$ cat config.mk
export PLATFORM = asap7
export DESIGN_NAME = hazard_wall_controller
export DESIGN_NICKNAME = d
export VERILOG_FILES = /design/src/rtl/hazard_wall_controller.sv
export SDC_FILE = /design/constraint.sdc
export NUM_CORES = 1
export LEC_CHECK = 0
export ABC_AREA = 0
export BUFFER_PORTS_ARGS = -buffer_cell BUFx2_ASAP7_75t_R
export CORE_MARGIN = 1.2
export CORE_UTILIZATION = 45
export CORNER = WC
export CTS_BUF_LIST = BUFx8_ASAP7_75t_R
export DETAILED_ROUTE_END_ITERATION = 8
export PLACE_DENSITY = 0.66
export REMOVE_ABC_BUFFERS = 1
export SETUP_SLACK_MARGIN = 50.0
export SKIP_CTS_REPAIR_TIMING = 1
export SYNTH_ARGS = -nofsm -noshare
export SYNTH_HDL_FRONTEND = slang
export SYNTH_SLANG_ARGS = --single-unit
$ cat constraint.sdc
# times in ps, capacitances in fF
create_clock -name clk -period 2160 [get_ports clk]
set_input_delay 540 -clock clk [delete_from_list [all_inputs] [get_ports clk]]
set_output_delay 540 -clock clk [all_outputs]
set_load 5 [all_outputs]
$ cat src/rtl/hazard_wall_controller.sv
// Lava/hazard wall: idles until first player input, arms for START_DELAY game ticks,
// then advances by wall_speed per tick with saturating speed, end-stop parking and pushback.
module hazard_wall_controller #(
  parameter int unsigned X_W         = 10,
  parameter int unsigned SPEED_W     = 4,
  parameter int unsigned SCREEN_W    = 640,
  parameter int unsigned WALL_W      = 10,
  parameter int unsigned START_DELAY = 120,
  parameter int unsigned SPEED_INIT  = 1,
  parameter int unsigned SPEED_MAX   = 8,
  parameter int unsigned PUSHBACK    = 64
) (
  input  logic               clk,
  input  logic               rst,
  input  logic               game_tick,
  input  logic               any_input_level,
  input  logic               speed_boost_pulse,
  input  logic               pushback_pulse,
  input  logic               freeze,
  input  logic [X_W-1:0]     player_x,
  output logic [X_W-1:0]     wall_x,
  output logic [SPEED_W-1:0] wall_speed,
  output logic [1:0]         wall_state,
  output logic               hit_level,
  output logic               hit_pulse
);

  localparam int unsigned CNT_W    = (START_DELAY > 1) ? $clog2(START_DELAY) : 1;
  localparam int unsigned LIM      = SCREEN_W - WALL_W;
  localparam int unsigned LAST_CNT = (START_DELAY > 0) ? START_DELAY - 1 : 0;

  typedef enum logic [1:0] {
    S_IDLE   = 2'd0,
    S_ARMING = 2'd1,
    S_ACTIVE = 2'd2,
    S_PARKED = 2'd3
  } state_t;

  state_t             state;
  state_t             state_next;
  logic [CNT_W-1:0]   delay_cnt;
  logic [CNT_W-1:0]   cnt_next;
  logic [X_W-1:0]     wall_x_next;
  logic [SPEED_W-1:0] speed_next;
  logic               hit_next;
  logic               pulse_next;
  logic               advance;
  logic [X_W:0]       sum;
  logic [X_W:0]       reach;
  logic [X_W-1:0]     pushed_x;
  logic               at_end;

  // Frozen ticks are treated exactly like non-tick cycles.
  assign advance    = game_tick && !freeze;
  assign sum        = {1'b0, wall_x} + (X_W+1)'(wall_speed);
  assign at_end     = (sum >= (X_W+1)'(LIM));
  assign pushed_x   = (wall_x >= X_W'(PUSHBACK)) ? (wall_x - X_W'(PUSHBACK)) : '0;
  assign wall_state = state;

  // State and datapath registers.
  always_ff @(posedge clk) begin
    if (rst) begin
      state      <= S_IDLE;
      delay_cnt  <= '0;
      wall_x     <= '0;
      wall_speed <= SPEED_W'(SPEED_INIT);
      hit_level  <= 1'b0;
      hit_pulse  <= 1'b0;
    end else begin
      state      <= state_next;
      delay_cnt  <= cnt_next;
      wall_x     <= wall_x_next;
      wall_speed <= speed_next;
      hit_level  <= hit_next;
      hit_pulse  <= pulse_next;
    end
  end

  // Next-state logic; pushback always returns a moving wall to ACTIVE.
  always_comb begin
    state_next = state;
    if (advance) begin
      case (state)
        S_IDLE: begin
          if (any_input_level) begin
            state_next = (START_DELAY == 0) ? S_ACTIVE : S_ARMING;
          end
        end
        S_ARMING: begin
          if (delay_cnt == CNT_W'(LAST_CNT)) begin
            state_next = S_ACTIVE;
          end
        end
        S_ACTIVE: begin
          if (pushback_pulse) begin
            state_next = S_ACTIVE;
          end else if (at_end) begin
            state_next = S_PARKED;
          end
        end
        S_PARKED: begin
          if (pushback_pulse) begin
            state_next = S_ACTIVE;
          end
        end
        default: state_next = S_IDLE;
      endcase
    end
  end

  // Datapath: position, speed, arming counter and collision for the next cycle.
  always_comb begin
    wall_x_next = wall_x;
    speed_next  = wall_speed;
    cnt_next    = delay_cnt;
    hit_next    = hit_level;
    pulse_next  = 1'b0;
    reach       = '0;
    if (advance) begin
      if (speed_boost_pulse && (wall_speed < SPEED_W'(SPEED_MAX))) begin
        speed_next = wall_speed + SPEED_W'(1);
      end
      case (state)
        S_IDLE: begin
          if (any_input_level) begin
            cnt_next = '0;
          end
        end
        S_ARMING: begin
          cnt_next = (delay_cnt == CNT_W'(LAST_CNT)) ? '0 : (delay_cnt + CNT_W'(1));
        end
        S_ACTIVE: begin
          if (pushback_pulse) begin
            wall_x_next = pushed_x;
          end else if (at_end) begin
            wall_x_next = X_W'(LIM);
          end else begin
            wall_x_next = sum[X_W-1:0];
          end
        end
        S_PARKED: begin
          wall_x_next = pushback_pulse ? pushed_x : X_W'(LIM);
        end
        default: wall_x_next = '0;
      endcase
      // Collision uses the post-update position, widened to avoid overflow.
      reach      = {1'b0, wall_x_next} + (X_W+1)'(WALL_W);
      hit_next   = ((state_next == S_ACTIVE) || (state_next == S_PARKED)) &&
                   (reach >= {1'b0, player_x});
      pulse_next = hit_next && !hit_level;
    end
  end

endmodule

# Word-level counts from Yosys, hierarchy flattened
# Cells that the tools add are included.
# word_totals
ff_bits,25
latchBits,0
mem_bits_rw,0
rom_bits,0
inputBits,17
output_inout_bits,18
memories,0
# op_classes
addsub,5
mul,0
div,0
n_lt_le_gt_ge,4
n_eq_ne,7
shifts,0
muxes,16
bitwise,1
reduce_logical,12
# ops
operator,count
two-way mux 10 bit,5
one-hot mux 10 bit (2 select lines),1
two-way mux 7 bit,2
one-hot mux 7 bit (2 select lines),1
two-way mux 2 bit,6
adder 10 x 4 -> 11 bit,1
"adder 10 x 4 -> 11 bit, second input constant",1
greater-or-equal comparator 11 x 10 -> 1 bit,1
"greater-or-equal comparator 11 x 10 -> 1 bit, second input constant",1
"greater-or-equal comparator 10 x 7 -> 1 bit, second input constant",1
"subtractor 10 x 7 -> 10 bit, second input constant",1
"equality test 2 bit, second input constant",4
one-hot mux 2 bit (4 select lines),1
"adder 7 x 1 -> 7 bit, second input constant",1
"equality test 7 bit, second input constant",1
"adder 4 x 1 -> 4 bit, second input constant",1
logical AND 1 bit,4
"< comparator 4 bit, second input constant",1
AND reduction 3 bit,1
"equality test 2 x 1 -> 1 bit, second input constant",1
logical NOT 1 bit,2
logical NOT 2 bit,1
"!= test 2 bit, second input constant",1
AND reduction 2 bit,1
other kinds (4),4

# Logic depth before layout (Yosys ltp)
# Gate-level depths: netlist of the first run.
# depth
ltp_word,10
ltp_mapped,17
ltp_nobuf,15

# Worst setup path before layout of the first run
# Ideal clock, no wire load.
# synth_timing
kind,input -> register
from,input port pushback_pulse
to,register hit_level
setup_ps,7.9
arrival_time_ps,1150.1
t_required_ps,2152.1
slack_ps,1002.0
cell_stages,15
path_buffers,3
cell_sequence,BUFx3 INVx1 OA21x2 BUFx3 OR2x4 AND3x1 AOI22x1 AOI221x1 OR3x1 OR4x1 AO221x1 AO221x1 AND2x2 OA211x2 BUFx6f
# synth_via
elab_chain_cells,6
elab_cells_between_ends,14
# synth_lines
item,line_no,text
start: declaration,18,"input logic pushback_pulse,"
"two-way mux 10 bit, or another cell as far along",142,wall_x_next = pushback_pulse ? pushed_x : X_W'(LIM);
one-hot mux 10 bit (2 select lines) or one-hot mux 2 bit (4 select lines) (tied branches),"123, 83",
two-way mux 10 bit or two-way mux 2 bit (tied branches),"119, 82",
adder 10 x 4 -> 11 bit or equality test 2 bit (tied branches),"147, 148",
greater-or-equal comparator 11 x 10 -> 1 bit or logical OR 1 bit (tied branches),"149, 148",
logical AND 1 bit *,148,hit_next = ((state_next == S_ACTIVE) || (state_next == S_PARKED)) &&
end signal: assignment,74,hit_level <= hit_next;
end: declaration,24,"output logic hit_level,"
# Mark *: on every way between the ends. The rest lies on a longest branch, timed or not. The select of a mux whose other input is x is not followed.
# A chain may end at the register's enable or synchronous reset.

# Worst setup path in the final report of the first run
# Same ends and word-level chain as after synthesis.

==> reports/metrics.yaml, run 1 <==
outcome: "finished, final reports clean"
drive_gt1_share_pct: 39.4
place_area_sq_um: 37.6
clkLatencyLatePin_ps: 68
cts_sinks: 25
grt_first_pass_wirelength_microns: 1170
finalCritPeriodShare_pct: 50.6
netlist_area_sq_um: 35.7
worst_pin_slew_ps: 188
synthTopCellsByCount: "INVx1, DFFHQNx1, AO21x1, NAND2x1"
nNetsFinal: 341
insertedDiodeCount: 0
ir_drop_mv: 0.285
async_reset_ff_share_pct: 0
synthCells: 310
m3_length_microns: 347
dr_total_vias: 2843
dieHeight_microns: 11.3
p_per_area_mw_per_mm2: 766
cp-start-kind: "input port"
fin_area_sq_um: 38.3
slew_headroom_pct: 41.3
synth_comb_area_leader: "compound AO/OA/AOI/OAI gates"
rsz0062_at_grt: "no"
hold_path_depth: 2
wl_m4_microns: 68
area_delta_synth_final_pct: 7.23
synth_top_cell_by_area: "DFFHQNx1"
cts-htree-levels: 1
synthXorXnorAreaFrac_pct: 4.98
ff_latch_area_sq_um: 7.29
routedWlPerCell_microns: 1.90
seq_area_frac_synth_pct: 20.4
cts_tree: "built"
path_max_fanout: 7
ys_ff_latch: 25
power_mw: 0.0293
multi_input_area_sq_um: 24.6
clock_path_buffers: 2
fmax_mhz: 915
port_buffers: 34
drtPass1Iterations: 4
core_sq_um: 76.5
drtIter0Drc: 89
drt.antenna.violating_nets: 0
drt_wl_total_microns: 734
worstSetupPathType: "in2reg"
syn_area_per_cell_sq_um: 0.115
grt_use_total_pct: 6.98
yosys_warnings: 1
report.final.slew_viol_count: 0
drcViolationCount: 0
yosys.area_share.adder_pct: 0.940
fillers: 422
viasPerCell: 7.37
synth_compound_area_share_pct: 33.2
worst_r2r_path_depth: 15
required_ps: 2222
arrival_ps: 1155
yosysMostFrequentCell: "INVx1"
grt_max_degree: 17
globalRoute.totalOverflow: 0
ctsRootBufferMaster: "BUFx8"
die-area_sq_um: 128
synth_simple_gate_area_share_pct: 29.9
cts_made_buffers: 3
synth_top_area_share_pct: 20.4
grt_pass1_vias: 2532
setup_viol: 0
p_leak_nw: 482
worst_setup_path_end_kind: "flip-flop"
path_clk_slew_ps: 30
pin_count: 35
placementRows: 32
skew_ps: 3.78
die_width_microns: 11.3
synth_cell_type_count: 40
place_hpwl_microns: 570
drt-m2-wl_microns: 290
finalSetupTns_ps: 0
synthTopCellsByArea: "DFFHQNx1, OA211x2, AO21x1, NAND2x1, AND2x2"
ys.flop_type: "DFFHQNx1"
finalCriticalPeriod_ps: 1093
globalplace.congestion: 0.548
hold_path.class: "reg2reg"
max_cap_violations: 0
hold_viol_final: 0
utilization_pct: 50.0
initial_utilization_pct: 46.6
[sequential cells by signal, summed over array words and instances (netlist names)]
signal	count
wall_state	2
wall_speed	4
hit_level	1
hit_pulse	1
delay_cnt	7
wall_x	10
[kinds of logic (layout without fill, tap and decap cells)]
| group | count (synthesis) | count (layout) |
|---|---|---|
| and+or+nand+nor | 117 | 117 |
| adders and majority gates | 2 | 2 |
| xor gates and xnor gates | 11 | 11 |
| buffers and inverters | 57 | 69 |
| DFF | 25 | 25 |
| AOI/OAI and AO/OA | 98 | 98 |
[final timing paths]
check	startpoint	endpoint	slack, ps
setup / recovery	pushback_pulse	hit_level$_SDFFE_PP0P_	1067
hold / removal	delay_cnt[1]$_SDFFE_PP0P_	delay_cnt[1]$_SDFFE_PP0P_	104
setup reg to reg	wall_speed[1]$_SDFFE_PP0P_	hit_level$_SDFFE_PP0P_	1236
hold reg to reg	delay_cnt[1]$_SDFFE_PP0P_	delay_cnt[1]$_SDFFE_PP0P_	104
[through the flow]
stage / hold WS [ps] / instances / setup slack, ps
detailed placement: 103 / 382 / 1003
global placement: 102 / 382 / 1011
finish: 104 / 386 / 1067
CTS: 104 / 386 / 1073
floorplan: 98.9 / 284 / 1084
global route: 108 / 386 / 1053
[worst max-delay path: stages]
cell and delay [ps]:
BUFx2 38, INVx1 40, OA21x2 60, OR2x4 58, AND3x1 33, AOI22x1 52
AOI221x1 37, OR3x1 59, OR4x1 60, AO221x1 43, AO221x1 51, AND2x2 33
OA211x2 47
[layout make-up]
| cell class | count | area share (%) |
|---|---|---|
| Timing Repair Buffer | 34 | 6.48 |
| Clock inverter | 1 | 0.305 |
| Inverter | 31 | 3.58 |
| Tap cell | 64 | 4.88 |
| Clock buffer | 3 | 1.37 |
| Multi-Input combinational cell | 228 | 64.3 |
| Sequential cell | 25 | 19.0 |
[metal layers]
metal	share of wire, %	vias up	track usage [%]
M1	-	1117	-
M2	40	1524	16.2
M3	47	169	13.9
M4	9.3	33	1.88
M5	3.7	0	1.85
M6	0	0	0
M7	0	-	0
[placed cells by master, fill, tap and decap left out, types with 2 or more instances in the layout]
master,instances
OR3x1,18
OA31x2,4
INVx1,30
AO21x1,20
NAND2x1,20
OAI21x1,12
AOI22x1,2
AOI221x1,2
AO22x1,2
BUFx8,3
AND2x2,18
AOI211x1,2
OA22x2,7
AND4x1,3
OR5x1,2
DFFHQNx1,25
OA211x2,16
OR4x1,9
OR2x2,13
AO32x1,2
XNOR2x2,6
OA21x2,14
NOR2x1,13
AND3x1,16
XOR2x2,4
BUFx2,34
AOI21x1,7
OAI22x1,2
OR4x2,2
AO221x1,4
[power breakdown]
group          internal [mW]  switching (mW)
logic                0.00408         0.00469
registers             0.0112        0.000700
clock network        0.00401         0.00409
total                 0.0193         0.00948
Note: power is estimated with default switching activity, not from simulation.
==> run 2: changes to the inputs <==
- ABC_AREA: 0 -> 1
- PLACE_DENSITY: 0.66 -> 0.69
- clock period: 2160 -> 940 ps (I/O delays scaled with it)
==> run 2 against run 1 <==
Effect of this change:
- setup slack got worse by 980 ps
- utilization rose by 3.0 points
- sequential power grew 130%
- critical path depth is 8 higher
- sequential cell count did not move
- clock power rose by 110%
- highest routed layer unchanged
==> reports/metrics.yaml, run 2 <==
die_width_microns: 11.1  # was 11.3 microns
port_buffers: 34  # unchanged
cp_common_cell: "AOI21x1"  # was AO221x1
finalCritPeriodShare_pct: 90.3
fmax_mhz: 1180
synth_cell_type_count: 34  # was 40
cts-htree-levels: 1  # unchanged
grt_first_pass_wirelength_microns: 1080  # was 1170 microns
drcViolationCount: 0  # unchanged
cp-start-kind: "flip-flop"  # was input port
grt_max_degree: 17  # unchanged
drtIter0Drc: 35  # was 89
critical-path-top-delay-family: "compound AO/OA/AOI/OAI gates"  # unchanged
worst_pin_slew_ps: 148  # was 188 ps
p_leak_nw: 459  # was 482 nW
area_delta_synth_final_pct: 11.7  # was 7.23%
fillers: 443  # was 422
reg2reg_to: "hit_level$_SDFFE_PP0P_"  # unchanged
drt.antenna.violating_nets: 0  # unchanged
ys.flop_type: "DFFHQNx1"  # unchanged
hold_path.class: "reg2reg"  # unchanged
p_per_area_mw_per_mm2: 1660  # was 766 mW/mm^2
slew_headroom_pct: 53.9  # was 41.3%
viasPerCell: 6.31  # was 7.37
core_sq_um: 72.3  # was 76.5 sq um
grt_use_total_pct: 6.53  # was 6.98%
wl_m4_microns: 49  # was 68 microns
seq_area_frac_synth_pct: 21.2  # was 20.4%
crit_chain: "INVx1, FAx1, INVx1, NAND3x1, AOI21x1, NAND3x2, NAND2x2, NAND2x1, OAI21x1, AO21x2, INVx2, OAI21x1, INVx4, NOR2x2, NAND2x2, AOI21x1, AOI21x1, NAND2x1, AOI21x1, OAI21x1, AOI21x1"  # was BUFx2, INVx1, OA21x2, OR2x4, AND3x1, AOI22x1, AOI221x1, OR3x1, OR4x1, AO221x1, AO221x1, AND2x2, OA211x2
critPathSlowestCell: "DFFHQNx1"  # was OR4x1
placementRows: 31  # was 32
synthCells: 313  # was 310
clock_path_buffers: 2  # unchanged
r2r_slack_ps: 92  # was 1236 ps
worst_r2r_path_depth: 21  # was 15
drive_gt1_share_pct: 30.8  # was 39.4%
grt_pass1_vias: 2519  # was 2532
worstSetupPathType: "reg2reg"  # was in2reg
drt_wl_total_microns: 641  # was 734 microns
path_max_fanout: 10  # was 7
setup_viol: 0  # unchanged
layout_commonest_cell: "INVx1"  # was BUFx2
globalplace.congestion: 0.529  # was 0.548
clkLatencyLatePin_ps: 66  # was 68 ps
final_cell_mix: "INVx1, NAND2x1, BUFx2"  # was BUFx2, INVx1, DFFHQNx1
nNetsFinal: 360  # was 341
reg2reg_from: "wall_x[1]$_SDFFE_PP0P_"  # was wall_speed[1]$_SDFFE_PP0P_
finalSetupTns_ps: 0  # unchanged
initial_utilization_pct: 47.4  # was 46.6%
rsz0062_at_grt: "no"  # unchanged
ys_ff_latch: 25  # unchanged
drtPass1Iterations: 4  # unchanged
dieHeight_microns: 11.1  # was 11.3 microns
ctsRootBufferMaster: "BUFx8"  # unchanged
cts_sinks: 25  # unchanged
dr_total_vias: 2541  # was 2843
largest_reg_flops: 10  # unchanged
finalCriticalPeriod_ps: 848
max_stage_delay_ps: 97  # was 60 ps
arrival_ps: 897  # was 1155 ps
dp_cells: 399  # was 382
path_buf_inv: 4  # was 2
syn_area_per_cell_sq_um: 0.110  # was 0.115 sq um
stdcell_count: 403  # was 386
netlist_area_sq_um: 34.3  # was 35.7 sq um
cts_made_buffers: 3  # unchanged
yosys_warnings: 1  # unchanged
outcome: "finished, final reports clean"  # unchanged
worst_setup_path_end_kind: "flip-flop"  # unchanged
hold_path_depth: 2  # unchanged
top_regs: "wall_x (10), delay_cnt (7), wall_speed (4)"  # unchanged
path_clk_slew_ps: 27  # was 30 ps
regMostFlops: "wall_x"  # unchanged
yosysMostFrequentCell: "INVx1"  # unchanged
synth_top_cell_by_area: "DFFHQNx1"  # unchanged
synthTopCellsByArea: "DFFHQNx1, NAND2x1, AOI21x1, NOR2x1, INVx1"  # was DFFHQNx1, OA211x2, AO21x1, NAND2x1, AND2x2
hold_viol_final: 0  # unchanged
synth_top_area_share_pct: 21.2  # was 20.4%
drt-m2-wl_microns: 263  # was 290 microns
synthTopCellsByCount: "INVx1, NAND2x1, DFFHQNx1, NOR2x1, AOI21x1"  # was INVx1, DFFHQNx1, AO21x1, NAND2x1
hold_slack_ps: 99.4  # was 104 ps
insertedDiodeCount: 0  # unchanged
ff_latch_area_sq_um: 7.29  # unchanged
hp-start: "delay_cnt[1]$_SDFFE_PP0P_"  # unchanged
multi_input_area_sq_um: 23.6  # was 24.6 sq um
ir_drop_mv: 0.600  # was 0.285 mV
hold_path_end: "delay_cnt[1]$_SDFFE_PP0P_"  # unchanged
async_reset_ff_share_pct: 0  # unchanged
skew_ps: 3.22  # was 3.78 ps
report.final.slew_viol_count: 0  # unchanged
globalRoute.totalOverflow: 0  # unchanged
required_ps: 989  # was 2222 ps
cts_tree: "built"  # unchanged
max_cap_violations: 0  # unchanged
die-area_sq_um: 124  # was 128 sq um
m3_length_microns: 312  # was 347 microns
routedWlPerCell_microns: 1.59  # was 1.90 microns
place_hpwl_microns: 528  # was 570 microns
pin_count: 35  # unchanged
run 2: kinds of logic after synthesis:
| kind of cell | synth area share, % |
|---|---|
| simple gates | 33.7 |
| compound gates | 27.6 |
| buf+inv | 9.90 |
| flops | 21.2 |
| xor+xnor | 6.16 |
| fa+ha+maj | 1.36 |
run 2: routing by layer:
metal,global-route usage [%],vias to the layer above,part of all wire (%)
M1,-,1057,-
M2,14.8,1380,41
M3,13.2,86,49
M4,2.18,18,7.6
M5,1.38,0,2.5
M6,0,0,0
M7,0,-,0
run 2: area by class of cell:
cell class / count / share of cell area, %
inverters: 53 / 6.28
repair buffers: 36 / 6.85
flip-flops and latches: 25 / 19.0
clock inverters: 1 / 0.152
well taps: 62 / 4.72
multi-input cells: 223 / 61.6
clock buffers: 3 / 1.37
run 2: worst max path at each step:
stage                                    start  depth (start not counted)  slack (ps)                      to
floorplan           wall_speed[1]$_SDFFE_PP0P_                         19         112    hit_pulse$_SDFF_PP0_
global placement        wall_x[1]$_SDFFE_PP0P_                         21         104  hit_level$_SDFFE_PP0P_
detailed placement      wall_x[1]$_SDFFE_PP0P_                         21          89  hit_level$_SDFFE_PP0P_
CTS                     wall_x[1]$_SDFFE_PP0P_                         19          90    hit_pulse$_SDFF_PP0_
global route            wall_x[1]$_SDFFE_PP0P_                         21          51  hit_level$_SDFFE_PP0P_
finish                  wall_x[1]$_SDFFE_PP0P_                         21          92  hit_level$_SDFFE_PP0P_
run 2: metrics by stage:
stage	cell area [sq um]	total power [mW]	setup WS (ps)	util, %
2_1_floorplan	33.3	0.0439	112	-
3_3_place_gp	37.7	0.0476	104	52.2
3_5_place_dp	37.7	0.0476	88.8	52.2
4_1_cts	38.3	0.0639	90.3	53.0
5_1_grt	38.3	0.0656	50.9	53.0
6_report	38.3	0.0637	91.6	53.0
run 2: where the power goes:
part	total, mW	internal [mW]	switching (mW)
logic	0.0196	0.00801	0.0112
clock network	0.0169	0.00876	0.00816
registers	0.0271	0.0258	0.00124
total	0.0637	0.0426	0.0206
run 2: tightest hold or removal path: stages, from the launching register on:
cell	delay, ps
DFFHQNx1	83
NAND2x1	16
AND3x1	22
